==> src/rtl/pulse_train_generator.sv <==
// pulse_train_generator: programmable pulse train (continuous / one-shot / burst).
// Define PULSE_TRAIN_RETRIGGER_EN to let start restart a running train.
module pulse_train_generator #(
  parameter int N = 8,
  parameter int C = 8
) (
  input  logic         clk,
  input  logic         rst,
  input  logic         ena,
  input  logic         start,
  input  logic         stop,
  input  logic [1:0]   mode,
  input  logic [N-1:0] ticks,
  input  logic [N-1:0] width,
  input  logic [C-1:0] burst_count,
  output logic         out,
  output logic         busy,
  output logic         period_tick,
  output logic         done
);
  typedef enum logic {IDLE, RUN} state_t;
  state_t state, state_nx;
  logic [1:0] mode_q;
  logic [N-1:0] ticks_q, width_q, counter;
  logic [C-1:0] burst_q, pcount;
  logic done_q, valid, retrig, load, terminal, clear;
  assign valid = start && !stop && (mode != 2'd3) && (mode != 2'd2 || burst_count != '0);
`ifdef PULSE_TRAIN_RETRIGGER_EN
  assign retrig = (state == RUN) && start && !stop;
`else
  assign retrig = 1'b0;
`endif
  assign load = start && !stop && (state == IDLE || retrig);
  assign terminal = period_tick && (mode_q == 2'd1 || (mode_q == 2'd2 && pcount == burst_q - C'(1)));
  assign clear = load || state_nx == IDLE;
  always_ff @(posedge clk or posedge rst)
    if (rst) state <= IDLE;
    else state <= state_nx;
  // an invalid retrigger (zero burst or reserved mode) acts as stop
  always_comb
    state_nx = (state == IDLE) ? (valid ? RUN : IDLE)
             : (stop || (retrig ? !valid : terminal)) ? IDLE : RUN;
  always_comb begin
    busy = state == RUN;
    out = busy && (counter < ((width_q == '0) ? N'(1) : width_q));
    period_tick = busy && ena && counter == ticks_q && !stop;
    done = done_q;
  end
  always_ff @(posedge clk or posedge rst)
    if (rst) begin
      mode_q <= '0;
      ticks_q <= '0;
      width_q <= '0;
      burst_q <= '0;
      counter <= '0;
      pcount <= '0;
      done_q <= 1'b0;
    end else begin
      if (load) begin
        mode_q <= mode;
        ticks_q <= ticks;
        width_q <= width;
        burst_q <= burst_count;
      end
      counter <= clear ? '0 : (busy && ena) ? ((counter == ticks_q) ? '0 : counter + N'(1)) : counter;
      pcount <= clear ? '0 : (busy && ena && counter == ticks_q) ? pcount + C'(1) : pcount;
      done_q <= (state == IDLE && start && !stop && mode == 2'd2 && burst_count == '0) || (terminal && !retrig);
    end
endmodule
==> config.mk <==
export PLATFORM = ihp-sg13g2
export DESIGN_NAME = pulse_train_generator
export DESIGN_NICKNAME = d
export VERILOG_FILES = /design/src/rtl/pulse_train_generator.sv
export SDC_FILE = /design/constraint.sdc
export NUM_CORES = 1
export LEC_CHECK = 0
export BUFFER_PORTS_ARGS = -buffer_cell sg13g2_buf_2
export CAP_MARGIN = 20
export CORE_ASPECT_RATIO = 1.25
export CORE_MARGIN = 20
export CORE_UTILIZATION = 48
export CTS_CLUSTER_SIZE = 7
export DETAILED_ROUTE_END_ITERATION = 6
export GPL_ROUTABILITY_DRIVEN = 1
export PLACE_DENSITY_LB_ADDON = 0.12
export SLEW_MARGIN = 5
export SYNTH_ARGS = -nofsm -noshare
export SYNTH_HDL_FRONTEND = slang
export SYNTH_SLANG_ARGS = --single-unit
export TNS_END_PERCENT = 50
==> constraint.sdc <==
create_clock -name clk -period 3.8 [get_ports clk]
set_clock_uncertainty 0.15 [all_clocks]
set_input_delay 0 -clock clk [delete_from_list [all_inputs] [get_ports clk]]
set_output_delay 0 -clock clk [all_outputs]
set_load 0.02 [all_outputs]
; ---- Word level (Yosys, flattened, before mapping)
; Index checks and enable logic that the tools add are counted.
[classes]
n_addsub = 3
n_lt_le_gt_ge = 1
n_eq_ne = 7
mux = 9
bitwise = 2
reduce_logical = 25
[op_table]
columns = cell, count
row1 = 2-to-1 mux 8 bit, 6
row2 = "adder 8 x 1 -> 8 bit, second input constant", 2
row3 = == test 8 bit, 2
row4 = zero test 8 bit, 2
row5 = logical AND 1 bit, 14
row6 = less-than comparator 8 bit, 1
row7 = nonzero test 8 bit, 1
row8 = "subtractor 8 x 1 -> 8 bit, second input constant", 1
row9 = logical OR 1 bit, 5
row10 = "== test 2 bit, second input constant", 2
row11 = "!= test 2 bit, second input constant", 2
row12 = nonzero test 2 bit, 2
row13 = 2-to-1 mux 1 bit, 3
row14 = "== test 2 x 1 -> 1 bit, second input constant", 1
row15 = NOT 1 bit, 2
row16 = zero test 1 bit, 1
[word_totals]
ff_bits = 44
in_bits = 31
wordCells = 55

; ---- Logic depth before layout (Yosys ltp)
; Gate-level depths: netlist of run 1.
[depth]
depth_word = 11
mapped_depth = 10
mapped_depth_nobuf = 8

; ---- Least setup slack after synthesis of run 1
; Ideal clock, no wire load.
[synth_path]
path_type = flip-flop to flip-flop
from = reg burst_q[0]
to = reg counter[3]
setup_ps = 121
arrival_ps = 1234
path_slack_ps = 2295
stages_incl_launch_ff = 8
n_path_buf = 1
path_cell_list = dfrbpq_1 -> nor4_1 -> xnor2_1 -> nor4_1 -> nand4_1 -> o21ai_1 -> buf_2 -> nor2_1
[synth_via]
elab_chain_cells = 11
elab_cells_between_ends = 12
cone_classes = add/sub (1) / eq/ne (1) / mux (3) / bitwise (1) / reduce/logical (6)
[synth_lines]
columns = item, line_no
row1 = "start, declared", 25  ; logic [C-1:0] burst_q, pcount;
row2 = "start signal, assigned", 63  ; burst_q <= burst_count;
row3 = subtractor 8 x 1 -> 8 bit (*), 34  ; assign terminal = period_tick && (mode_q == 2'd1 || (mode_q == 2'd2 && pcount == burst_q - C'(1)));
row4 = == test 8 bit (*), 34
row5 = logical AND 1 bit (*), 34
row6 = logical OR 1 bit (*), 34
row7 = logical AND 1 bit (*), 34
row8 = logical OR 1 bit (*), 42  ; : (stop || (retrig ? !valid : terminal)) ? IDLE : RUN;
row9 = 2-to-1 mux 1 bit (*), 42
row10 = 2-to-1 mux 1 bit (*), 41  ; state_nx = (state == IDLE) ? (valid ? RUN : IDLE)
row11 = NOT 1 bit (*), 35  ; assign clear = load || state_nx == IDLE;
row12 = logical OR 1 bit (*), 35
row13 = 2-to-1 mux 8 bit or nonzero test 2 bit (tied branches), -
row14 = "end signal, assigned", 65  ; counter <= clear ? '0 : (busy && ena) ? ((counter == ticks_q) ? '0 : counter + N'(1)) : counter;
row15 = "end, declared", 24  ; logic [N-1:0] ticks_q, width_q, counter;
; Mark *: on every way between the ends. The rest lies on a longest branch, timed or not.
; A chain may end at the register's enable or synchronous reset.

; ---- Worst setup path after layout of run 1
[layout_path]
from = reg counter[4]
to = reg counter[6]
[layout_via]
elab_chain_cells = 10
elab_cells_between_ends = 14
cone_classes = add/sub (1) / eq/ne (1) / mux (5) / bitwise (1) / reduce/logical (6)
[layout_lines]
columns = item
row1 = branches (longest 10 deep; another with adder 8 x 1 -> 8 bit)
; Parallel ways; which one is timed is not known. The select of a mux whose other input is x is not followed.

==> summary.md, run 1 <==
| Metric | Value |
|---|---|
| Placed Area | ~0.0048 mm2 |
| CP arrival | between 1.5 and 2 ns |
| Post-CTS Hold Fix Bufs | 32 |
| Register bit total from synthesis | 44 |
| Violation count after the first detailed-route iteration | slightly above 100 |
| Die Width | 125.6 um |
| Leakage | roughly 240 nW |
| Placeable Area | just under 0.009 mm2 |
| # resized after CTS | 0 |
| Setup bufs post-CTS | 0 |
| Slew Viols, Final | 0 |
| Fmax achieved | about 510 MHz |
| R2r setup slk | around 1.9 ns |
| Routed WL | between 8000 and 9000 um |
| MaxCap Viol Count | 0 |
| Share of cells above drive strength 1 | between 10% and 20% |
| Vias | roughly 2100 |
| Pwr/cell area | around 200 mW/mm2 |
| Largest net degree at the start of global routing | 9 |
| Crit start category | register |
| Tcrit/Tclk final | roughly 50% |
| Deepest clock path buffer count | 2 |
| First-pass GRT wire length | around 13000 um |
| CTS tree | built |
| Diode count | 0 |
| Tap Count | 0 |
| Post-DP HPWL | 6511 um |
| Final Critical Period | ~1.9 ns |
| Max-fanout violation count | 0 |
| Antenna Nets Post-Route | 0 |
| Setup TNS | 0 ns |
| Max transition margin | 81.18% |
| H-tree depth | 3 |
| Worst-path clk slew | roughly 0.050 ns |
| Core Rows | 27 |
| Unique masters post-synth | 30 |
| Crit end category | register |
| PortBufs | 34 |
| Synthesis Warnings | 1 |
| Worst reg2reg endpoint | counter[6]$_DFFE_PP0P_ |
| Initial Utilization | approximately half |
| Worst hold stages | 6 |
| Slew of the pin with the lowest slew margin | around 0.47 ns |
| Mapped Cells | 254 |
| CTS root buffer | buf_4 |
| Io pins | 35 |
| Wire per inst | around 25 um |
| Worst R2R Start | counter[4]$_DFFE_PP0P_ |
| Min-delay src | start |
| RSZ-0062 raised after global routing | no |
| Routed vias/inst | 6.149 |
| Final hold vios | 0 |
| VDD IR-drop max | ~1.6 mV |
| Chip height | 147 um |
| Finished Cell Area | 0.005427 mm2 |
| Die area | around 0.018 mm2 |
| Critical path data required time | roughly 3.8 ns |
| All-layer global routing usage | around 6.6% |
| Outcome | completed |
| GRT Residual Overflow | 0 |
| Vias in the first global route | roughly 2100 |
| Crit path kind | reg -> reg |
| Layout Nets | 371 |
| Core Util, Final | between 60% and 70% |
| Number of buffers created by CTS | 9 |
| RD Place Congestion | between 0.5 and 0.6 |
| Number of remaining DRC errors | 0 |
| Crit path max fanout | 8 |
| Worst hold endpoint | mode_q[1]$_DFFE_PP0P_ |
| Synthesis-to-finish area growth | 23.44% |
| Post-synthesis sequential area ratio | roughly half |
| Worst hold path type | in -> reg |
| Final setup violation count | 0 |
| Post-Synthesis Net Count | around 290 |
| R2R cell count | 10 |
| Sink Count | 44 |
| Clock Latency Late Sink | about 0.23 ns |
| Total iterations of the first detailed-routing run | 4 |
| Mapped Area | ~0.0044 mm2 |
| Synth Area per Inst | roughly 17 um2 |
| Antenna violations before repair | 0 |
-- cells in the final DEF, fill, tap and decap left out, drive strengths merged, types with 4 or more instances in the layout --
cell type	synthesis	final
a21oi	18	18
a22oi	5	5
buf	9	61
dfrbpq	44	44
dlygate4sd3	0	32
inv	16	20
mux2	24	24
nand2	11	11
nand2b	5	5
nand3	4	4
nand4	7	7
nor2	14	14
nor2b	15	15
nor3	6	6
nor4	6	6
o21ai	28	28
or3	6	6
xnor2	16	16
-- cells in the mapped netlist --
library cell,count,share of area [%]
xor2_1,1,0.33
nor3_1,6,1.2
inv_1,15,1.9
nand2b_1,5,1.0
or2_1,1,0.21
and2_1,3,0.62
mux2_1,24,9.9
and4_1,2,0.66
buf_2,1,0.21
buf_8,1,0.54
nor2b_1,15,3.1
a21oi_1,18,3.7
dfrbpq_1,44,49
a21o_1,3,0.87
nand2_1,10,1.7
and3_1,3,0.87
inv_2,1,0.17
nor4_1,6,1.5
nand2_2,1,0.25
xnor2_1,16,5.3
buf_1,7,1.2
a22oi_1,5,1.2
a221oi_1,2,0.66
nor2_1,14,2.3
nand3_1,4,0.83
nand4_1,7,1.7
o21ai_1,28,5.8
or3_1,6,1.7
nand3b_1,2,0.58
or4_1,3,0.99
-- registers in the layout (all words and copies together) (netlist names) --
name and cells:
mode_q 2, burst_q 8, ticks_q 8, done 1
counter 8, width_q 8, pcount 8, busy 1
-- worst max-delay path by stage --
stage                                 startpoint                      to  slack [ns]
after floorplan           burst_q[0]$_DFFE_PP0P_  counter[3]$_DFFE_PP0P_        2.30
after global routing      burst_q[0]$_DFFE_PP0P_  counter[4]$_DFFE_PP0P_        1.65
after global placement    counter[4]$_DFFE_PP0P_  counter[6]$_DFFE_PP0P_        1.90
after detailed placement  counter[4]$_DFFE_PP0P_  counter[6]$_DFFE_PP0P_        1.82
final                     counter[4]$_DFFE_PP0P_  counter[6]$_DFFE_PP0P_        1.85
after CTS                 counter[4]$_DFFE_PP0P_  counter[6]$_DFFE_PP0P_        1.84
-- kinds of logic after synthesis --
| group | after synthesis | synth area share, % |
|---|---|---|
| buffers and inverters | 25 | 3.921 |
| XOR/XNOR | 17 | 5.613 |
| flip-flops | 44 | 49.03 |
| AO/OA/AOI/OAI | 56 | 12.25 |
| multiplexers | 24 | 9.906 |
| AND/OR/NAND/NOR | 88 | 19.27 |
-- metal layers --
metal	part of all wire (%)	track usage [%]	wire, um	vias up
Metal5	0	0	0	-
Metal2	60	19.49	5162	954
Metal3	37	8.420	3233	42
Metal4	2.8	0	238	0
Metal1	-	-	-	1107
-- final cells by class --
class,instances,area [um2]
repair buffers,84,961.6
clock inverters,4,21.77
multi-input cells,185,2068
inverters,16,88.91
clock buffers,9,130.6
flip-flops and latches,44,2156
fillers,437,3293
-- worst max-delay path, stage by stage (launching register included) --
cell	delay [ns]
dfrbpq_1	0.28
xnor2_1	0.13
nand4_1	0.16
nor2_1	0.20
nand3_1	0.16
inv_2	0.06
o21ai_1	0.05
o21ai_1	0.25
buf_1	0.18
buf_1	0.15
nor2_1	0.06
-- power by group --
group	internal, mW	switching [mW]
clock	0.0902	0.105
combinational	0.0968	0.0646
sequential	0.694	0.0346
total	0.881	0.204
-- through the flow --
stage	power, mW	hold slack, ns	cells	setup slack [ns]
2_1_floorplan	0.8285	-0.05443	254	2.295
3_3_place_gp	0.8700	0.02175	297	1.898
3_5_place_dp	0.8729	0.02191	297	1.819
4_1_cts	1.089	0.08003	342	1.840
5_1_grt	1.129	0.1119	342	1.647
6_report	1.085	0.09414	342	1.852
Note: power is estimated with default switching activity, not from simulation.
==> inputs of run 2 (changes only) <==
==> constraint.sdc (replaced) <==
create_clock -name clk -period 2.04 [get_ports clk]
set_clock_uncertainty 0.15 [all_clocks]
set_input_delay 0 -clock clk [delete_from_list [all_inputs] [get_ports clk]]
set_output_delay 0 -clock clk [all_outputs]
set_load 0.02 [all_outputs]
==> summary.md, run 2 (synthesis gave the netlist of run 1 again) <==
| Metric | Value |
|---|---|
| Tap Count | 0 |
| Crit path max fanout | 5 |
| Antenna Nets Post-Route | 0 |
| Clock Latency Late Sink | ~0.23 ns |
| Critical path data required time | roughly 2 ns |
| Clock power share | between 10% and 20% |
| Die Width | between 100 and 150 um |
| Final hold vios | 0 |
| CTS tree | built |
| GRT Residual Overflow | 0 |
| Number of buffers created by CTS | 9 |
| Final setup violation count | 0 |
| Outcome | completed |
| Core Util, Final | 62.69% |
| Post-CTS Hold Fix Bufs | 31 |
| Core Rows | 27 |
| Wire per inst | about 25 um |
| WHS | slightly below 0.03 ns |
| R2r setup slk | about 0.20 ns |
| Int Power | roughly 1.6 mW |
| Routed vias/inst | about 6 |
| Vias | 2080 |
| Worst-path clk slew | about 0.050 ns |
| Synthesis-to-finish area growth | 24.35% |
| Io pins | 35 |
| Crit end category | register |
| Worst setup margin | 0.2041 ns |
| Most common cell after layout, fill and taps aside | dfrbpq_1 |
| MaxCap Viol Count | 0 |
| Crit path kind | reg -> reg |
| Dpl ws | 0.2755 ns |
| Slew of the pin with the lowest slew margin | about 0.34 ns |
| Chip height | ~150 um |
| Final Critical Period | ~1.8 ns |
| Violation count after the first detailed-route iteration | 150 |
| Sequential share of power | between 60 and 70% |
| Commonest non-fill, non-tap cells in the layout | dfrbpq_1 (44), buf_2 (37), dlygate4sd3_1 (31) |
| Setup TNS | 0 ns |
| Deepest clock path buffer count | 2 |
| Placeable Area | slightly below 0.009 mm2 |
| Diode count | 0 |
| Sw Ratio | between 15 and 20% |
| CP arrival | 1.80 ns |
| Number of remaining DRC errors | 0 |
| Total net switching power | 0.3725 mW |
| Placed Cells | slightly above 300 |
| Largest net degree at the start of global routing | 9 |
| Finished Cell Area | about 0.0055 mm2 |
| Max-fanout violation count | 0 |
| First-pass GRT wire length | 13330 um |
| Combinational power share | 14.7% |
| All-layer global routing usage | between 6 and 7% |
| Slew Viols, Final | 0 |
| Antenna violations before repair | 0 |
| RD Place Congestion | 0.5112 |
| R2R cell count | 7 |
| VDD IR-drop max | around 2.3 mV |
| Worst hold path type | in -> reg |
| Sink Count | 44 |
| Post-route insts no fill | ~350 |
| Share of cells above drive strength 1 | 14.12% |
| H-tree depth | 3 |
| Pwr/cell area | ~370 mW/mm2 |
| Initial Utilization | 50.42% |
| Setup bufs post-CTS | 0 |
| Vias in the first global route | between 2000 and 2500 |
| Layout Nets | 376 |
| Total iterations of the first detailed-routing run | 4 |
| RSZ-0062 raised after global routing | no |
| Leakage | around 240 nW |
| Crit start category | register |
| Worst R2R Start | burst_q[1]$_DFFE_PP0P_ |
| Max transition margin | between 80 and 90% |
| Fmax achieved | ~540 MHz |
| Worst reg2reg endpoint | done$_DFF_PP0_ |
| Routed WL | between 8000 and 9000 um |
| Tcrit/Tclk final | approximately 90% |
| CP Capture Point | done$_DFF_PP0_ |
| CTS root buffer | buf_4 |
| Die area | ~0.018 mm2 |
| # resized after CTS | 0 |
| Crit. Startpoint | burst_q[1]$_DFFE_PP0P_ |
| PortBufs | 34 |
| Post-DP HPWL | 6513 um |
| Placed Area | between 0.004 and 0.005 mm2 |
| Total power | ~2 mW |
[run 2: cell count changes in the layout (fill, tap and decap cells not counted), sizes merged]
cell	previous run	this run
buf	61	67
dlygate4sd3	32	31
[run 2: area by class of cell]
type / count / area (um2)
clock buffers: 9 / 130.6
clock inverters: 4 / 21.77
fillers: 452 / 3253
inverters: 16 / 88.91
multi-input cells: 185 / 2068
flip-flops and latches: 44 / 2156
repair buffers: 89 / 1002
[run 2: routing by layer]
metal   vias to the layer above  wire (um)  track usage (%)  part of all wire, %
Metal1                     1119          -                -                    -
Metal3                       43       3333            8.884                   39
Metal2                      918       4992            18.70                   58
Metal4                        0        266                0                  3.1
Metal5                        -          0                0                    0
[run 2: worst min-delay path by stage]
stage          cells after the start            from  slack [ns]                     end
3_3_place_gp                       3        width[7]        0.02  width_q[7]$_DFFE_PP0P_
3_5_place_dp                       3        width[7]        0.02  width_q[7]$_DFFE_PP0P_
5_1_grt                            5           start        0.03   mode_q[1]$_DFFE_PP0P_
2_1_floorplan                      2  burst_count[2]       -0.05  burst_q[2]$_DFFE_PP0P_
6_report                           5           start        0.03   mode_q[1]$_DFFE_PP0P_
4_1_cts                            5           start        0.01   mode_q[1]$_DFFE_PP0P_
[run 2: critical path, stage by stage, from the launching register on]
cell	delay, ns
dfrbpq_1	0.23
nor4_1	0.30
xnor2_1	0.13
nor4_1	0.17
and4_1	0.20
a21oi_1	0.07
o21ai_1	0.09
dlygate4sd3_1	0.39
[run 2: power by group through the flow]
stage	sequential (mW)	clock (mW)	combinational, mW
2_1_floorplan	1.35	0	0.195
3_3_place_gp	1.37	0	0.256
3_5_place_dp	1.37	0	0.258
4_1_cts	1.36	0.370	0.294
5_1_grt	1.37	0.402	0.323
6_report	1.36	0.358	0.296
==> inputs of run 3 (changes only) <==
--- a/config.mk
+++ b/config.mk
@@ -5,6 +5,7 @@
 export SDC_FILE = /design/constraint.sdc
 export NUM_CORES = 1
 export LEC_CHECK = 0
+export ABC_AREA = 1
 export BUFFER_PORTS_ARGS = -buffer_cell sg13g2_buf_2
 export CAP_MARGIN = 20
 export CORE_ASPECT_RATIO = 1.25
==> summary.md, run 3 <==
| Metric | Value |
|---|---|
| RD Place Congestion | between 0.4 and 0.5 |
| Commonest non-fill, non-tap cells in the layout | inv_1 (45), dfrbpq_1 (44), buf_2 (35) |
| Antenna violations before repair | 0 |
| Dpl ws | between 0.3 and 0.4 ns |
| Vias | about 2100 |
| R2r setup slk | 0.40 ns |
| Synthesis Warnings | 1 |
| Worst hold stages | 4 |
| Largest net degree at the start of global routing | 9 |
| Clock Latency Late Sink | between 0.2 and 0.25 ns |
| Sequential share of power | 67.1% |
| Top-count cell post-synth | dfrbpq_1 |
| Fmax achieved | a little over 600 MHz |
| Synth Area per Inst | roughly 15 um2 |
| Worst hold path type | in -> reg |
| Worst R2R Start | burst_q[0]$_DFFE_PP0P_ |
| Routed WL | 8194 um |
| Tap Count | 0 |
| Tcrit/Tclk final | 80.30% |
| Placeable Area | 0.008573 mm2 |
| Post-synthesis sequential area ratio | 50.23% |
| RSZ-0062 raised after global routing | no |
| Worst-path clk slew | 0.04 ns |
| Crit-path cells | nor2_2 -> nand3_1 -> nor2b_1 -> nand3_1 -> nand2_1 -> nand2_1 -> nand2_1 -> nor2b_1 -> nand2_2 -> nand2_2 -> nand2_2 -> nand2_2 -> nor2_2 -> nand2_1 -> o21ai_1 |
| Diode count | 0 |
| Post-Synthesis Net Count | between 300 and 400 |
| Leakage | between 200 and 250 nW |
| Die area | ~0.018 mm2 |
| CP max stage delay | between 0.2 and 0.25 ns |
| CTS tree | built |
| Die Width | ~120 um |
| Post-DP HPWL | between 6000 and 7000 um |
| Number of buffers created by CTS | 9 |
| Crit path kind | reg -> reg |
| Wire per inst | around 22 um |
| Int Power | around 1.6 mW |
| Deepest clock path buffer count | 2 |
| Mapped Area | 0.004291 mm2 |
| Most common flop cell mapped by yosys | dfrbpq_1 |
| Slew Viols, Final | 0 |
| Combinational power share | 14.8% |
| CP arrival | 1.58 ns |
| Crit end category | register |
| CTS root buffer | buf_4 |
| Sw Ratio | a little under a fifth |
| Worst hold endpoint | burst_q[1]$_DFFE_PP0P_ |
| Final setup violation count | 0 |
| Layout Nets | 400 |
| Worst path slowest cell | dfrbpq_1 |
| Violation count after the first detailed-route iteration | 119 |
| Core Rows | 27 |
| Number of remaining DRC errors | 0 |
| Synthesis-to-finish area growth | 25.16% |
| MaxCap Viol Count | 0 |
| First-pass GRT wire length | about 13000 um |
| Pwr/cell area | 368.6 mW/mm2 |
| Critical path data required time | around 2.0 ns |
| Unique masters post-synth | 25 |
| Worst setup margin | between 0.4 and 0.5 ns |
| Register bit total from synthesis | between 40 and 50 |
| All-layer global routing usage | 6.400% |
| Most common cell after layout, fill and taps aside | inv_1 |
| GRT Residual Overflow | 0 |
| Crit path max fanout | 8 |
| R2R cell count | 15 |
| H-tree depth | 3 |
| Outcome | completed |
| PortBufs | 34 |
| Chip height | roughly 150 um |
| Mapped Cells | around 280 |
| Io pins | 35 |
| Total iterations of the first detailed-routing run | 4 |
| Initial Utilization | between 50% and 60% |
| Antenna Nets Post-Route | 0 |
| Final Critical Period | 1.638 ns |
| Clock power share | a little under a fifth |
| Slew of the pin with the lowest slew margin | about 0.30 ns |
| Routed vias/inst | roughly 5.6 |
| Cell taking the most area after synthesis | dfrbpq_1 |
| VDD IR-drop max | between 2 and 2.5 mV |
| Top cells by area, synth | dfrbpq_1 (50%), nand2_1 (5.8%), nor2_1 (5.8%) |
| Top cells by count, synth | dfrbpq_1 (44), inv_1 (41), nand2_1 (34), nor2_1 (34), o21ai_1 (18) |
| Setup TNS | 0 ns |
| Final hold vios | 0 |
| Worst reg2reg endpoint | counter[7]$_DFFE_PP0P_ |
| Total net switching power | roughly 0.37 mW |
| # resized after CTS | 0 |
| Sink Count | 44 |
| Share of cells above drive strength 1 | approximately 16% |
| Vias in the first global route | 2081 |
| Max transition margin | 87.88% |
| Max-fanout violation count | 0 |
| Min-delay src | start |
| Crit start category | register |
| Synth top area share | about half |
==> run 3: changes by cell type after synthesis, sizes merged, moves of 10 or more <==
cell | previous run | this run
nand2 | 11 | 41
nor2b | 15 | 3
nor2 | 14 | 38
inv | 16 | 42
o21ai | 28 | 18
mux2 | 24 | 11
==> run 3: critical path, delay by kind of cell, from the launching register on <==
family,cells,cell delay [ns]
flip-flops,1,0.23
AND/OR/NAND/NOR,14,1.08
AO/OA/AOI/OAI,1,0.04
==> run 3: cell type report <==
type	count	area, um2
flip-flops and latches	44	2156
clock inverters	4	21.77
inverters	42	230.4
repair buffers	82	963.4
fillers	458	3202
multi-input cells	190	1869
clock buffers	9	130.6
==> run 3: logic make-up after synthesis <==
kind of cell | Yosys count | share of synthesized area [%]
AND/OR/NAND/NOR | 122 | 24.23
buffers and inverters | 47 | 6.216
flip-flops | 44 | 50.23
AO/OA/AOI/OAI | 39 | 8.581
XOR/XNOR | 18 | 6.089
multiplexers | 11 | 4.651
==> run 3: power by group through the flow <==
stage / combinational [mW] / sequential, mW / clock, mW
after floorplan: 0.176 / 1.33 / 0
after global placement: 0.240 / 1.34 / 0
after detailed placement: 0.246 / 1.34 / 0
after global routing: 0.324 / 1.34 / 0.398
final: 0.293 / 1.33 / 0.358
after CTS: 0.292 / 1.33 / 0.371
==> run 3: worst max-delay path by stage <==
stage                      startpoint  cells past startpoint  slack (ns)                      to
4_1_cts        burst_q[0]$_DFFE_PP0P_                     15        0.37  counter[7]$_DFFE_PP0P_
6_report       burst_q[0]$_DFFE_PP0P_                     15        0.40  counter[7]$_DFFE_PP0P_
2_1_floorplan  counter[0]$_DFFE_PP0P_                     11        0.60  counter[3]$_DFFE_PP0P_
3_3_place_gp   counter[7]$_DFFE_PP0P_                     11        0.38   pcount[7]$_DFFE_PP0P_
3_5_place_dp   burst_q[0]$_DFFE_PP0P_                     15        0.38  counter[2]$_DFFE_PP0P_
5_1_grt        burst_q[0]$_DFFE_PP0P_                     15        0.21  counter[6]$_DFFE_PP0P_
==> run 3: per-stage QoR <==
step | instances | hold slack, ns | utilization (%) | instance area [um2] | power, mW
floorplan | 281 | -0.1036 | - | 4291 | 1.506
global placement | 326 | 0.02543 | 54.77 | 4696 | 1.582
detailed placement | 326 | 0.03231 | 54.77 | 4696 | 1.589
finish | 371 | 0.02128 | 62.65 | 5371 | 1.980
CTS | 371 | 0.01415 | 62.65 | 5371 | 1.993
global route | 371 | 0.03735 | 62.65 | 5371 | 2.059
==> run 3: what timing repair did <==
action,in CTS,in global routing
hold buffers,32,0
endpoints found under the hold margin,48,0
setup buffers,0,0
==> run 3: routing by layer <==
layer | up-vias | global-route usage, % | wire length [um]
Metal1 | 1125 | - | -
Metal2 | 914 | 19.21 | 5339
Metal5 | - | 0 | 0
Metal3 | 27 | 7.836 | 2718
Metal4 | 0 | 0 | 137
